[config.mk]
export PLATFORM = ihp-sg13g2
export DESIGN_NAME = lrn_padding_unit
export DESIGN_NICKNAME = d
export VERILOG_FILES = /design/src/rtl/lrn_pkg.sv /design/src/rtl/lrn_pad_index_gen.sv /design/src/rtl/unsigned_wallace_tree_multiplier.sv /design/src/rtl/lrn_padding_unit.sv
export SDC_FILE = /design/constraint.sdc
export NUM_CORES = 1
export LEC_CHECK = 0
export ABC_AREA = 0
export BUFFER_PORTS_ARGS = -buffer_cell sg13g2_buf_2
export CORE_UTILIZATION = 69
export DETAILED_ROUTE_END_ITERATION = 6
export PLACE_DENSITY_LB_ADDON = 0.05
export REMOVE_ABC_BUFFERS = 1
export SETUP_SLACK_MARGIN = 0.02
export SLEW_MARGIN = 20
export SYNTH_ARGS = -nofsm -noshare
export SYNTH_HDL_FRONTEND = slang
export SYNTH_SLANG_ARGS = --single-unit
[constraint.sdc]
create_clock -name core_clk -period 9.7 [get_ports core_clk]
set_input_delay 0.97 -clock core_clk [delete_from_list [all_inputs] [get_ports core_clk]]
set_output_delay 0.97 -clock core_clk [all_outputs]
set_load 0.1 [all_outputs]
[src/rtl/lrn_pkg.sv]
// Shared types for the LRN padding unit: FSM state encoding and the zero word
// written to every border location.
package lrn_pkg;

   typedef enum logic [1:0] {
      IDLE  = 2'd0,
      SETUP = 2'd1,
      WRITE = 2'd2,
      DONE  = 2'd3
   } pad_state_t;

   localparam int PAD_DATA_WIDTH = 16;
   localparam logic [PAD_DATA_WIDTH-1:0] PAD_ZERO = '0;

endpackage

[src/rtl/lrn_pad_index_gen.sv]
// Border-address walker: h innermost, then w, m, n. Interior columns jump
// straight over the mapper-written rows so every step lands on a border word.
module lrn_pad_index_gen #(
   parameter int N_WIDTH        = 2,
   parameter int M_WIDTH        = 10,
   parameter int E_WIDTH        = 6,
   parameter int F_WIDTH        = 6,
   parameter int V_WIDTH        = 2,
   parameter int ADDR_BUS_WIDTH = 20
) (
   input  logic                       clk_i,
   input  logic                       reset_i,
   input  logic                       clear_i,
   input  logic                       step_i,
   input  logic [N_WIDTH-1:0]         dim4_i,
   input  logic [M_WIDTH-1:0]         dim3_i,
   input  logic [E_WIDTH-1:0]         dim2_i,
   input  logic [F_WIDTH-1:0]         dim1_i,
   input  logic [V_WIDTH-1:0]         pad_i,
   input  logic [E_WIDTH-1:0]         p2_i,
   input  logic [F_WIDTH-1:0]         p1_i,
   input  logic [E_WIDTH+F_WIDTH-1:0] plane_i,
   output logic [ADDR_BUS_WIDTH-1:0]  addr_o,
   output logic                       last_o
);

   localparam logic [N_WIDTH-1:0] N_ONE = 1;
   localparam logic [M_WIDTH-1:0] M_ONE = 1;
   localparam logic [E_WIDTH-1:0] E_ONE = 1;
   localparam logic [F_WIDTH-1:0] F_ONE = 1;

   logic [E_WIDTH-1:0] h_q, h_d;
   logic [F_WIDTH-1:0] w_q, w_d;
   logic [M_WIDTH-1:0] m_q, m_d;
   logic [N_WIDTH-1:0] n_q, n_d;
   logic [ADDR_BUS_WIDTH-1:0] plane_base_q, plane_base_d;
   logic [ADDR_BUS_WIDTH-1:0] col_base_q, col_base_d;
   logic [ADDR_BUS_WIDTH-1:0] addr_q, addr_d;

   logic [E_WIDTH-1:0] pad_e, h_hi;
   logic [F_WIDTH-1:0] pad_f, w_hi;
   logic interior_col, last_h, last_w, last_m, last_n;

   always_comb begin
      pad_e        = E_WIDTH'(pad_i);
      pad_f        = F_WIDTH'(pad_i);
      h_hi         = dim2_i + pad_e;
      w_hi         = dim1_i + pad_f;
      interior_col = (w_q >= pad_f) && (w_q < w_hi);
      last_h       = (h_q == p2_i - E_ONE);
      last_w       = (w_q == p1_i - F_ONE);
      last_m       = (m_q == dim3_i - M_ONE);
      last_n       = (n_q == dim4_i - N_ONE);

      h_d          = h_q;
      w_d          = w_q;
      m_d          = m_q;
      n_d          = n_q;
      plane_base_d = plane_base_q;
      col_base_d   = col_base_q;

      if (interior_col && (h_q == pad_e - E_ONE)) begin
         h_d = h_hi;
      end else if (last_h) begin
         h_d = '0;
         if (last_w) begin
            w_d          = '0;
            col_base_d   = '0;
            plane_base_d = plane_base_q + ADDR_BUS_WIDTH'(plane_i);
            if (last_m) begin
               m_d = '0;
               n_d = n_q + N_ONE;
            end else begin
               m_d = m_q + M_ONE;
            end
         end else begin
            w_d        = w_q + F_ONE;
            col_base_d = col_base_q + ADDR_BUS_WIDTH'(p2_i);
         end
      end else begin
         h_d = h_q + E_ONE;
      end

      addr_d = plane_base_d + col_base_d + ADDR_BUS_WIDTH'(h_d);
   end

   always_ff @(posedge clk_i) begin
      if (reset_i || clear_i) begin
         h_q          <= '0;
         w_q          <= '0;
         m_q          <= '0;
         n_q          <= '0;
         plane_base_q <= '0;
         col_base_q   <= '0;
         addr_q       <= '0;
      end else if (step_i) begin
         h_q          <= h_d;
         w_q          <= w_d;
         m_q          <= m_d;
         n_q          <= n_d;
         plane_base_q <= plane_base_d;
         col_base_q   <= col_base_d;
         addr_q       <= addr_d;
      end
   end

   assign addr_o = addr_q;
   assign last_o = last_n && last_m && last_w && last_h;

endmodule

[src/rtl/unsigned_wallace_tree_multiplier.sv]
// Unsigned combinational multiplier built from AND partial products reduced
// with 3:2 carry-save compressors and one final carry-propagate adder.
module unsigned_wallace_tree_multiplier #(
   parameter int A_WIDTH = 6,
   parameter int B_WIDTH = 6
) (
   input  logic [A_WIDTH-1:0]         a_i,
   input  logic [B_WIDTH-1:0]         b_i,
   output logic [A_WIDTH+B_WIDTH-1:0] product_o
);

   localparam int P_WIDTH = A_WIDTH + B_WIDTH;

   logic [P_WIDTH-1:0] sum_v;
   logic [P_WIDTH-1:0] carry_v;
   logic [P_WIDTH-1:0] pp_v;
   logic [P_WIDTH-1:0] tmp_v;

   always_comb begin
      sum_v   = '0;
      carry_v = '0;
      pp_v    = '0;
      tmp_v   = '0;
      for (int j = 0; j < B_WIDTH; j++) begin
         pp_v    = {{B_WIDTH{1'b0}}, a_i & {A_WIDTH{b_i[j]}}} << j;
         tmp_v   = sum_v ^ carry_v ^ pp_v;
         carry_v = ((sum_v & carry_v) | (sum_v & pp_v) | (carry_v & pp_v)) << 1;
         sum_v   = tmp_v;
      end
      product_o = sum_v + carry_v;
   end

endmodule

[src/rtl/lrn_padding_unit.sv]
// Zero-fills the border of the padded LRN output tensor in the GLB after the
// mapper has written the interior, then pulses padding_done.
//
// state | meaning
// IDLE  | waiting for start_padding; dims latched on start
// SETUP | padded sizes computed, walker cleared, zero-work check
// WRITE | one border word per accepted cycle
// DONE  | padding_done high for this single cycle
module lrn_padding_unit
   import lrn_pkg::*;
#(
   parameter int N_WIDTH        = 2,
   parameter int M_WIDTH        = 10,
   parameter int E_WIDTH        = 6,
   parameter int F_WIDTH        = 6,
   parameter int V_WIDTH        = 2,
   parameter int ADDR_BUS_WIDTH = 20,
   parameter int DATA_WIDTH     = PAD_DATA_WIDTH
) (
   input  logic                      core_clk,
   input  logic                      reset,
   input  logic                      start_padding,
   input  logic [N_WIDTH-1:0]        dim4,
   input  logic [M_WIDTH-1:0]        dim3,
   input  logic [E_WIDTH-1:0]        dim2,
   input  logic [F_WIDTH-1:0]        dim1,
   input  logic [V_WIDTH-1:0]        padding_num,
   input  logic                      w_ready,
   output logic [ADDR_BUS_WIDTH-1:0] w_addr,
   output logic [DATA_WIDTH-1:0]     w_data,
   output logic                      w_enable,
   output logic                      busy,
   output logic                      padding_done
);

   pad_state_t state_q;
   logic [N_WIDTH-1:0] dim4_q;
   logic [M_WIDTH-1:0] dim3_q;
   logic [E_WIDTH-1:0] dim2_q, p2_q, p2_calc;
   logic [F_WIDTH-1:0] dim1_q, p1_q, p1_calc;
   logic [V_WIDTH-1:0] pad_q;
   logic               w_enable_q, busy_q, done_q;
   logic [E_WIDTH+F_WIDTH-1:0] plane;
   logic               last, step, clear;

   assign p2_calc = dim2_q + E_WIDTH'({pad_q, 1'b0});
   assign p1_calc = dim1_q + F_WIDTH'({pad_q, 1'b0});
   assign step    = (state_q == WRITE) && w_ready;
   assign clear   = (state_q == SETUP);

   unsigned_wallace_tree_multiplier #(
      .A_WIDTH(F_WIDTH),
      .B_WIDTH(E_WIDTH)
   ) u_plane_mul (
      .a_i      (p1_q),
      .b_i      (p2_q),
      .product_o(plane)
   );

   lrn_pad_index_gen #(
      .N_WIDTH       (N_WIDTH),
      .M_WIDTH       (M_WIDTH),
      .E_WIDTH       (E_WIDTH),
      .F_WIDTH       (F_WIDTH),
      .V_WIDTH       (V_WIDTH),
      .ADDR_BUS_WIDTH(ADDR_BUS_WIDTH)
   ) u_index_gen (
      .clk_i  (core_clk),
      .reset_i(reset),
      .clear_i(clear),
      .step_i (step),
      .dim4_i (dim4_q),
      .dim3_i (dim3_q),
      .dim2_i (dim2_q),
      .dim1_i (dim1_q),
      .pad_i  (pad_q),
      .p2_i   (p2_q),
      .p1_i   (p1_q),
      .plane_i(plane),
      .addr_o (w_addr),
      .last_o (last)
   );

   always_ff @(posedge core_clk) begin
      if (reset) begin
         state_q    <= IDLE;
         dim4_q     <= '0;
         dim3_q     <= '0;
         dim2_q     <= '0;
         dim1_q     <= '0;
         pad_q      <= '0;
         p1_q       <= '0;
         p2_q       <= '0;
         w_enable_q <= 1'b0;
         busy_q     <= 1'b0;
         done_q     <= 1'b0;
      end else begin
         done_q <= 1'b0;
         case (state_q)
            IDLE: begin
               if (start_padding) begin
                  dim4_q  <= dim4;
                  dim3_q  <= dim3;
                  dim2_q  <= dim2;
                  dim1_q  <= dim1;
                  pad_q   <= padding_num;
                  busy_q  <= 1'b1;
                  state_q <= SETUP;
               end
            end
            SETUP: begin
               p1_q <= p1_calc;
               p2_q <= p2_calc;
               if (pad_q == '0 || dim3_q == '0 || dim4_q == '0) begin
                  busy_q  <= 1'b0;
                  done_q  <= 1'b1;
                  state_q <= DONE;
               end else begin
                  w_enable_q <= 1'b1;
                  state_q    <= WRITE;
               end
            end
            WRITE: begin
               if (w_ready && last) begin
                  w_enable_q <= 1'b0;
                  busy_q     <= 1'b0;
                  done_q     <= 1'b1;
                  state_q    <= DONE;
               end
            end
            DONE:    state_q <= IDLE;
            default: state_q <= IDLE;
         endcase
      end
   end

   assign w_data       = DATA_WIDTH'(PAD_ZERO);
   assign w_enable     = w_enable_q;
   assign busy         = busy_q;
   assign padding_done = done_q;

endmodule

==> run_results.csv, run 1 <==
group,metric,value,unit
status,outcome,"finished with violations",
status,violations,"fanout limit",
clock_network,tritoncts,"done",
clock_network,clock_latency,0.37,ns
power_and_ir_drop,finalPower,1580,uW
cells_and_area,num_antenna_cells,0,
placed_design,place_congestion,0.519,
routing,vias,12900,
die,io_pins,69,
cells_and_area,layout-drive-gt1-share,6.95,%
cells_and_area,nets,2046,
power_and_ir_drop,p_seq_share,46.8,%
timing,period_needed,5.36,ns
timing,maxSlewViolCount,0,
cells_and_area,nFillCells,1665,
setup_path,crit_start,"p2_q[2]$_SDFFE_PP0P_",
hold_path,min-delay-start,"u_index_gen.plane_base_q[4]$_SDFFE_PP0P_",
setup_path,critPathCaptureType,"flip-flop",
clock_network,clock_sinks,127,
die,core.rowCount,48,
die,start_util,71.0,%
yosys,synth_area_per_cell,12.6,sq um
yosys,synth_seq_cells,127,
global_route,grtUsageTotal,12.5,%
power_and_ir_drop,clockPowerShare,43.5,%
clock_network,postCtsSetupRepairBufs,0,
timing,hold_viol,0,
setup_path,rrSetupSlack,4.34,ns
clock_network,cts_resized,0,
global_route,grt_max_degree,17,
clock_network,cts_buffer_depth,3,
clock_network,cts_root_buf,"buf_8",
yosys,postSynthCellCount,1904,
flow_run,maxCapViolations,0,
timing,min_period_over_period,55.2,%
power_and_ir_drop,combPwrFrac,9.6,%
clock_network,ctsHoldBuffers,0,
die,die_h,222,um
power_and_ir_drop,p_int,1260,uW
die,fp.dieW,222,um
setup_path,cp-start-kind,"flip-flop",
routing,final_antenna_net_count,0,
power_and_ir_drop,p_sw,317,uW
global_route,grt_pass1_vias,12500,
hold_path,hold_path_depth,2,
routing,detail_route.first_pass.iterations,5,
placed_design,place_hpwl,36300,um
yosys,syn_area,0.0240,sq mm
routing,avgRoutedWirePerCell,22.9,um
routing,drc_errors,0,
clock_network,tritoncts.num_buffers,49,
clock_network,clkTransAtPathRegs,0.03,ns
timing,setup_viol,0,
routing,post_drt_via_cell_ratio,6.38,
timing,fmax,0.187,GHz
timing,max-slew-margin-rel,81.4,%
cells_and_area,syn_to_final_growth,4.44,%
timing,fin_tns_setup,0,ns
hold_path,hold_path.class,"flip-flop to flip-flop",
setup_path,crit_required,9.95,ns
setup_path,crit_fanout,8,
global_route,grt_overflow,0,
power_and_ir_drop,vdd_drop_max,1.22,mV
die,nWellTaps,0,
power_and_ir_drop,powerDensity,63.1,mW/mm^2
setup_path,crit_type,"flip-flop to flip-flop",
yosys,yosysWarnings,1,
global_route,antenna_found_initial,0,
yosys,ys_seq_area_share,25.9,%
clock_network,htree_levels,5,
power_and_ir_drop,leakage,0.665,uW
die,fp.coreArea,0.0338,sq mm
yosys,yosys.cell_types.count,44,
setup_path,crit_arrival,5.60,ns
power_and_ir_drop,swShare,20.0,%
placed_design,port_buffers,52,
routing,routed_wl,46100,um
routing,drt_iter0_markers,909,
timing,rsz0062_at_grt,"no",
timing,worst_slew_pin_slew,0.466,ns
setup_path,timing.rr.start,"p2_q[2]$_SDFFE_PP0P_",
die,dieArea,0.0491,sq mm
timing,drv_fanout,1,
setup_path,rr_worst_depth,26,
timing,fin_worst_skew,0.00887,ns
global_route,grt_pass1_wl,75200,um
==> synthesized netlist by cell type <==
master / number / share of area, %
nand2b_1: 31 / 1.2
nor3_2: 6 / 0.41
o21ai_1: 131 / 5.0
and3_2: 1 / 0.053
nor2_2: 6 / 0.27
inv_4: 1 / 0.045
nand4_1: 31 / 1.4
nor3_1: 73 / 2.8
tiehi: 1 / 0.030
a21o_1: 43 / 2.3
buf_16: 7 / 1.3
inv_2: 2 / 0.060
dfrbpq_1: 127 / 26
mux2_1: 20 / 1.5
and2_1: 60 / 2.3
a22oi_1: 44 / 2.0
or3_1: 13 / 0.69
nand2_2: 8 / 0.36
nor4_1: 21 / 0.95
mux2_2: 1 / 0.083
nand3_1: 64 / 2.4
a21oi_2: 4 / 0.24
xnor2_1: 118 / 7.1
a221oi_1: 38 / 2.3
nand3b_1: 16 / 0.85
nand2_1: 238 / 7.2
buf_8: 24 / 2.4
nor2b_2: 1 / 0.053
nor2_1: 197 / 6.0
nor2b_1: 37 / 1.4
buf_1: 153 / 4.6
or4_1: 5 / 0.30
a21o_2: 3 / 0.18
or2_1: 22 / 0.83
and4_1: 11 / 0.67
inv_1: 52 / 1.2
a21oi_1: 150 / 5.7
xor2_1: 53 / 3.2
buf_2: 26 / 0.98
buf_4: 38 / 2.3
and3_1: 20 / 1.1
nor4_2: 5 / 0.45
tielo: 1 / 0.030
or4_2: 1 / 0.068
==> cell usage in the layout, fill, tap and decap left out, drive strengths merged, types with 21 or more instances in the layout <==
cell,Yosys,final
inv,55,56
a22oi,44,44
nand2,246,246
o21ai,131,131
and2,60,60
nor2b,38,38
dfrbpq,127,127
a21o,46,46
a221oi,38,38
a21oi,154,154
nor2,203,203
nor3,79,79
xnor2,118,118
or2,22,22
mux2,21,21
buf,248,217
nand4,31,31
nand2b,31,31
xor2,53,53
nor4,26,26
nand3,64,64
and3,21,21
tiehi,1,127
==> layout make-up <==
class                      instances  area (sq um)  area share [%]
clock inverter                     1          5.44          0.0217
sequential                       127          6220            24.8
tie                              143          1040            4.14
timing repair buffer             168          1310            5.24
multi-input combinational       1472         14700            58.5
inverter                          55           308            1.23
clock buffer                      49          1500            6.00
==> worst max-delay path, stage by stage, from the launching register on <==
cell and delay [ns]:
dfrbpq_1 0.26, buf_1 0.20, buf_1 0.21, nand2_2 0.11, a21o_1 0.16, a221oi_1 0.20
buf_1 0.20, nand3_1 0.14, a221oi_1 0.26, a22oi_1 0.15, a21o_1 0.14, a221oi_1 0.40
a221oi_1 0.33, o21ai_1 0.24, nand2_2 0.08, a221oi_1 0.37, nor4_1 0.15, nor4_2 0.24
a21oi_2 0.18, buf_1 0.18, mux2_1 0.16, and2_1 0.10, nor2_1 0.07, nand3b_1 0.25
a221oi_1 0.25, a21o_1 0.16, nand3_1 0.07
==> registers in the layout, indices dropped and copies added, names as in the netlist, 6 cells and up <==
name and cells:
dim1_q 6, dim2_q 6, dim3_q 10, p1_q 6, p2_q 6, u_index_gen.addr_o 20
u_index_gen.col_base_q 20, u_index_gen.h_q 6, u_index_gen.m_q 10, u_index_gen.plane_base_q 20, u_index_gen.w_q 6
==> cell families after synthesis <==
| family | Yosys count | synth area share, % |
|---|---|---|
| simple gates | 867 | 31.6 |
| compound gates | 413 | 17.6 |
| buf+inv | 303 | 12.9 |
| xor+xnor | 171 | 10.3 |
| flops | 127 | 25.9 |
| mux | 21 | 1.60 |
| other cells | 2 | 0.0605 |
==> path summary, 6_finish.rpt <==
check                                             endpoint
setup / recovery       u_index_gen.addr_o[19]$_SDFFE_PP0P_
hold / removal    u_index_gen.plane_base_q[4]$_SDFFE_PP0P_
setup reg to reg       u_index_gen.addr_o[19]$_SDFFE_PP0P_
hold reg to reg   u_index_gen.plane_base_q[4]$_SDFFE_PP0P_
==> power by group through the flow <==
stage	clock (uW)	sequential (uW)	combinational [uW]
after floorplan	0	761	90.4
final	689	741	152
after detailed placement	0	747	149
after CTS	693	741	150
after global routing	722	743	168
after global placement	0	746	145
==> layer usage <==
layer	vias up	part of all wire, %	global-route usage [%]	wire (um)
Metal1	6562	-	-	-
Metal2	5774	50	31.3	23000
Metal3	521	43	19.5	20000
Metal4	4	6.5	0.563	3000
Metal5	-	0.033	0	15
==> through the flow <==
step	setup WS [ns]	std cells	util (%)	hold slack, ns	area, sq um
floorplan	5.13	1797	-	0.261	22200
global placement	4.78	1965	69.7	0.271	23600
detailed placement	4.47	1965	69.7	0.283	23600
CTS	4.47	2015	74.2	0.290	25100
global route	3.94	2015	74.2	0.313	25100
finish	4.34	2015	74.2	0.294	25100
Power figures use the tool's default switching activity.
==> run 2, diff against run 1 <==
- CORE_UTILIZATION: 69 -> 58
- clock period: 9.7 -> 4.3 ns (I/O delays scaled with it)
==> run 2 against run 1 <==
Against the previous run:
- final area increased by 4.9%
- hold slack got worse by 0.062 ns
- non-clock buffer count increased by 122
- clock skew increased by 0.0015 ns
- sequential cell count unchanged
- global-route usage decreased by 1.6 points
- clock-buffer cell count unchanged
- total power increased by 130%
- the flow still finishes with violations (fanout limit)
- critical path type unchanged
==> run_results.csv, run 2 (synthesized netlist as in run 1, its figures left out) <==
group,metric,value,unit
timing,fin_tns_setup,0,ns
global_route,grt_max_degree,17,
placed_design,post-place-cells,2024,
cells_and_area,num_antenna_cells,0,
setup_path,slowest_stage,"dfrbpq_1",
clock_network,tritoncts.num_buffers,49,
timing,fmax,0.244,GHz
global_route,grt_pass1_vias,12600,
setup_path,max_stage_delay,0.21,ns
clock_network,clock_sinks,127,
routing,final_antenna_net_count,0,
setup_path,crit_type,"flip-flop to flip-flop",
status,outcome,"finished with violations",
cells_and_area,nFillCells,2225,
cells_and_area,nets,2168,
global_route,grt_pass1_wl,76900,um
die,die_h,238,um
clock_network,tritoncts,"done",
placed_design,place_congestion,0.493,
clock_network,htree_levels,5,
routing,routed_wl,48600,um
global_route,grt_overflow,0,
die,io_pins,69,
setup_path,crit_required,4.55,ns
timing,period_needed,4.11,ns
setup_path,cp_top_family,"compound AO/OA/AOI/OAI gates",
clock_network,clock_latency,0.37,ns
hold_path,hold_path_depth,3,
die,start_util,59.0,%
setup_path,rr_worst_depth,29,
cells_and_area,fin_cells,2137,
global_route,grtUsageTotal,10.9,%
cells_and_area,mostFrequentLayoutCells,"nand2_1, buf_1, nor2_1",
die,fp.coreArea,0.0407,sq mm
timing,min_period_over_period,95.5,%
cells_and_area,syn_to_final_growth,9.57,%
hold_path,hold_path.class,"input pin to flip-flop",
timing,hold_viol,0,
clock_network,clkTransAtPathRegs,0.03,ns
setup_path,crit_arrival,4.35,ns
power_and_ir_drop,leakage,1.02,uW
cells_and_area,multi_input_area,0.0148,sq mm
die,fp.dieW,238,um
timing,worst_slew_pin_slew,0.447,ns
routing,detail_route.first_pass.iterations,4,
clock_network,cts_buffer_depth,3,
placed_design,port_buffers,52,
clock_network,cts_root_buf,"buf_8",
die,dieArea,0.0568,sq mm
setup_path,critPathMostFrequentCell,"a221oi_1",
timing,drv_fanout,1,
status,violations,"fanout limit",
timing,fin_worst_skew,0.0103,ns
power_and_ir_drop,vdd_drop_max,3.34,mV
power_and_ir_drop,powerDensity,137,mW/mm^2
cells_and_area,ff_latch_area,0.00623,sq mm
setup_path,reg2reg_to,"u_index_gen.addr_o[19]$_SDFFE_PP0P_",
placed_design,place_hpwl,38100,um
setup_path,worst-path-stages,29,
timing,maxSlewViolCount,0,
cells_and_area,mostFrequentLayoutCell,"nand2_1",
clock_network,ctsHoldBuffers,0,
global_route,antenna_found_initial,0,
die,nWellTaps,0,
hold_path,min-delay-start,"dim3[1]",
routing,avgRoutedWirePerCell,22.7,um
routing,drc_errors,0,
flow_run,maxCapViolations,0,
setup_path,cp-start-kind,"flip-flop",
timing,setup_viol,0,
die,core.rowCount,53,
setup_path,timing.rr.start,"p2_q[2]$_SDFFE_PP0P_",
power_and_ir_drop,finalPower,3610,uW
timing,max-slew-margin-rel,82.2,%
setup_path,rrSetupSlack,0.19,ns
hold_path,holdPathEnd,"dim3_q[1]$_SDFFE_PP0P_",
cells_and_area,layout-drive-gt1-share,9.92,%
setup_path,critPathCaptureType,"flip-flop",
setup_path,crit_fanout,7,
routing,vias,13200,
setup_path,path_buf_inv,7,
routing,post_drt_via_cell_ratio,6.19,
routing,drt_iter0_markers,846,
-- run 2: power breakdown --
part           total, uW  switching [uW]  internal (uW)
combinational        363             244            118
clock               1570             472           1100
sequential          1670            24.2           1650
-- run 2: final cells by class --
cell class	count	share of cell area, %
Timing Repair Buffer	290	9.04
Clock inverter	1	0.0207
Inverter	55	1.17
Clock buffer	49	5.72
Multi-Input combinational cell	1472	56.4
Tie cell	143	3.95
Sequential cell	127	23.7
-- run 2: worst min-delay path, delay by kind of cell --
kind / cells / cell delay (ns)
buffers and inverters: 1 / 0.06
AND/OR/NAND/NOR: 1 / 0.03
AO/OA/AOI/OAI: 1 / 0.05
-- run 2: repair_timing --
action | CTS | global route
setup buffers | 1 | 62
pin swaps | 2 | 80
resized for setup | 2 | 65
setup endpoints to repair | 4 | 8
-- run 2: stage by stage --
| stage | instance area [sq um] | setup slack [ns] | utilization [%] | hold WS, ns |
|---|---|---|---|---|
| floorplan | 22200 | -0.267 | - | 0.261 |
| global placement | 24000 | -0.00543 | 59.1 | 0.271 |
| detailed placement | 24000 | -0.107 | 59.1 | 0.278 |
| CTS | 25600 | 0.0208 | 62.8 | 0.206 |
| global route | 26300 | -0.103 | 64.7 | 0.193 |
| finish | 26300 | 0.194 | 64.7 | 0.232 |
-- run 2: worst max-delay path by stage --
stage                                startpoint                                   to  slack [ns]
after floorplan            p2_q[2]$_SDFFE_PP0P_  u_index_gen.addr_o[16]$_SDFFE_PP0P_       -0.27
after global placement     p2_q[1]$_SDFFE_PP0P_  u_index_gen.addr_o[19]$_SDFFE_PP0P_      -0.005
after detailed placement   p2_q[1]$_SDFFE_PP0P_  u_index_gen.addr_o[19]$_SDFFE_PP0P_       -0.11
after CTS                 pad_q[1]$_SDFFE_PP0P_  u_index_gen.addr_o[19]$_SDFFE_PP0P_        0.02
after global routing       p1_q[5]$_SDFFE_PP0P_  u_index_gen.addr_o[19]$_SDFFE_PP0P_       -0.10
final                      p2_q[2]$_SDFFE_PP0P_  u_index_gen.addr_o[19]$_SDFFE_PP0P_        0.19
-- run 2: layer usage --
metal | global-route usage [%] | routed length [um] | vias up
Metal5 | 0 | 28 | -
Metal4 | 0.352 | 2740 | 4
Metal3 | 16.8 | 20900 | 448
Metal2 | 27.9 | 24900 | 5970
Metal1 | - | - | 6799
==> run 3, diff against run 2 <==
- CORE_ASPECT_RATIO: default -> 1.1
==> run 3 against run 2 <==
Against the previous run:
- the run still ends with fanout limit unresolved
- clock skew increased by 0.0081 ns
- non-clock buffer count decreased by 25
- total power decreased by 0.30%
- final area decreased by 1.2%
- wire length decreased by 1.5%
- register-to-register slack got worse by 0.07 ns
- hold slack got worse by 0.0071 ns
- sequential share of layout area increased by 0.33 points
- die area about the same
- fmax decreased by 1.7%
- critical endpoint is now u_index_gen.addr_o[16]$_SDFFE_PP0P_
- highest routed layer unchanged
==> run_results.csv, run 3 (synthesized netlist as in run 1, its figures left out) <==
group,metric,value,unit
clock_network,clock_sinks,127,
die,dieArea,0.0569,sq mm
timing,worst_slew_pin_slew,0.473,ns
status,outcome,"finished with violations",
power_and_ir_drop,combPwrFrac,9.9,%
timing,fin_worst_skew,0.0184,ns
die,fp.coreArea,0.0409,sq mm
global_route,grt_max_degree,17,
routing,post_drt_via_cell_ratio,6.21,
placed_design,place_hpwl,37600,um
power_and_ir_drop,p_seq_share,46.5,%
setup_path,crit_fanout,8,
timing,fin_tns_setup,0,ns
cells_and_area,mostFrequentLayoutCell,"nand2_1",
timing,fmax,0.239,GHz
cells_and_area,num_antenna_cells,0,
cells_and_area,finalInstanceArea,0.0260,sq mm
cells_and_area,nets,2143,
power_and_ir_drop,p_sw,732,uW
die,die_h,248,um
setup_path,crit_required,4.53,ns
placed_design,post-place-cells,2012,
power_and_ir_drop,powerDensity,138,mW/mm^2
power_and_ir_drop,clockPowerShare,43.6,%
die,core.rowCount,56,
timing,drv_fanout,1,
setup_path,critPathCaptureType,"flip-flop",
global_route,grtUsageTotal,11.0,%
cells_and_area,syn_to_final_growth,8.23,%
placed_design,place_congestion,0.496,
clock_network,htree_levels,5,
clock_network,clock_latency,0.38,ns
hold_path,hold_path.class,"input pin to flip-flop",
die,start_util,58.6,%
timing,setup_slack,0.125,ns
global_route,grt_overflow,0,
routing,avgRoutedWirePerCell,22.7,um
cells_and_area,nFillCells,2249,
routing,final_antenna_net_count,0,
timing,min_period_over_period,97.1,%
power_and_ir_drop,leakage,1.05,uW
cells_and_area,fin_cells,2112,
die,io_pins,69,
routing,routed_wl,47900,um
flow_run,maxCapViolations,0,
power_and_ir_drop,vdd_drop_max,5.97,mV
clock_network,cts_root_buf,"buf_8",
timing,hold_viol,0,
routing,detail_route.first_pass.iterations,4,
timing,max-slew-margin-rel,81.1,%
setup_path,cp-start-kind,"flip-flop",
setup_path,crit_arrival,4.41,ns
placed_design,dpl_cell_area,0.0239,sq mm
global_route,antenna_found_initial,0,
routing,vias,13100,
clock_network,cts_buffer_depth,3,
timing,period_needed,4.18,ns
clock_network,clkTransAtPathRegs,0.03,ns
status,violations,"fanout limit",
placed_design,port_buffers,52,
setup_path,crit_type,"flip-flop to flip-flop",
timing,setup_viol,0,
clock_network,tritoncts,"done",
clock_network,tritoncts.num_buffers,49,
die,nWellTaps,0,
power_and_ir_drop,p_int,2860,uW
cells_and_area,mostFrequentLayoutCells,"nand2_1, nor2_1, buf_1",
die,fp.dieW,229,um
power_and_ir_drop,swShare,20.3,%
power_and_ir_drop,finalPower,3600,uW
global_route,grt_pass1_wl,76200,um
cells_and_area,layout-drive-gt1-share,9.47,%
global_route,grt_pass1_vias,12500,
routing,drt_iter0_markers,955,
placed_design,place_worst_setup_slack,-0.0844,ns
timing,maxSlewViolCount,0,
routing,drc_errors,0,
==> run 3: cell count changes in the layout (fill, tap and decap cells not counted), sizes merged <==
| cell | delta |
|---|---|
| buf | -25 |
==> run 3: layer usage <==
layer	routed length [um]	track usage (%)	part of all wire (%)	up-vias
Metal5	23	0	0.048	-
Metal4	2400	0.160	5.0	2
Metal3	19500	16.3	41	409
Metal2	25900	28.6	54	5960
Metal1	-	-	-	6748
==> run 3: critical path, cell delays in order, from the launching register on <==
cell and delay (ns):
dfrbpq_2 0.23, nand3b_1 0.14, a21o_1 0.17, a221oi_1 0.17, buf_2 0.15, nand3_1 0.09
a221oi_1 0.22, buf_1 0.12, a21oi_1 0.04, o21ai_1 0.14, nand4_1 0.16, buf_2 0.13
nor2b_2 0.10, mux2_1 0.15, or3_1 0.21, and3_2 0.16, or4_2 0.26, a221oi_1 0.19
o21ai_1 0.17, and3_1 0.12, a21o_2 0.17, a221oi_1 0.23, nor2_2 0.10, nor3_2 0.11
mux2_1 0.19, nor4_2 0.13
==> run 3: power groups by stage <==
stage / Combinational (uW) / Sequential (uW) / Clock, uW
CTS: 347 / 1670 / 1590
finish: 356 / 1670 / 1570
global route: 393 / 1680 / 1650
floorplan: 204 / 1720 / 0
global placement: 340 / 1680 / 0
detailed placement: 345 / 1680 / 0
==> run 3: stage by stage <==
step	utilization [%]	hold slack, ns
6_report	63.4	0.225
5_1_grt	63.4	0.174
4_1_cts	62.3	0.205
3_5_place_dp	58.4	0.284
3_3_place_gp	58.4	0.269
2_1_floorplan	-	0.261
==> run 3: layout make-up <==
cell class              instances  area [sq um]  area share [%]
clock buffers                  49          1500            5.79
clock inverters                 1          5.44          0.0210
multi-input cells            1472         14800            56.8
tie cells                     143          1040            4.00
inverters                      55           312            1.20
flip-flops and latches        127          6240            24.0
repair buffers                265          2120            8.14
==> run 3: worst paths after layout <==
| path | from | end | slack, ns | cells after the start |
|---|---|---|---|---|
| setup / recovery | p1_q[4]$_SDFFE_PP0P_ | u_index_gen.addr_o[16]$_SDFFE_PP0P_ | 0.12 | 25 |
| hold / removal | dim2[3] | dim2_q[3]$_SDFFE_PP0P_ | 0.23 | 3 |
| setup reg to reg | p1_q[4]$_SDFFE_PP0P_ | u_index_gen.addr_o[16]$_SDFFE_PP0P_ | 0.12 | 25 |
| hold reg to reg | u_index_gen.plane_base_q[4]$_SDFFE_PP0P_ | u_index_gen.plane_base_q[4]$_SDFFE_PP0P_ | 0.29 | 2 |
==> run 3: repair_timing <==
item                                    4_1_cts  5_1_grt
pin swaps                                    13       53
endpoints found under the setup margin        3        7
hold buffers                                  0        0
setup buffers                                 9       41
resized for setup                             7       41
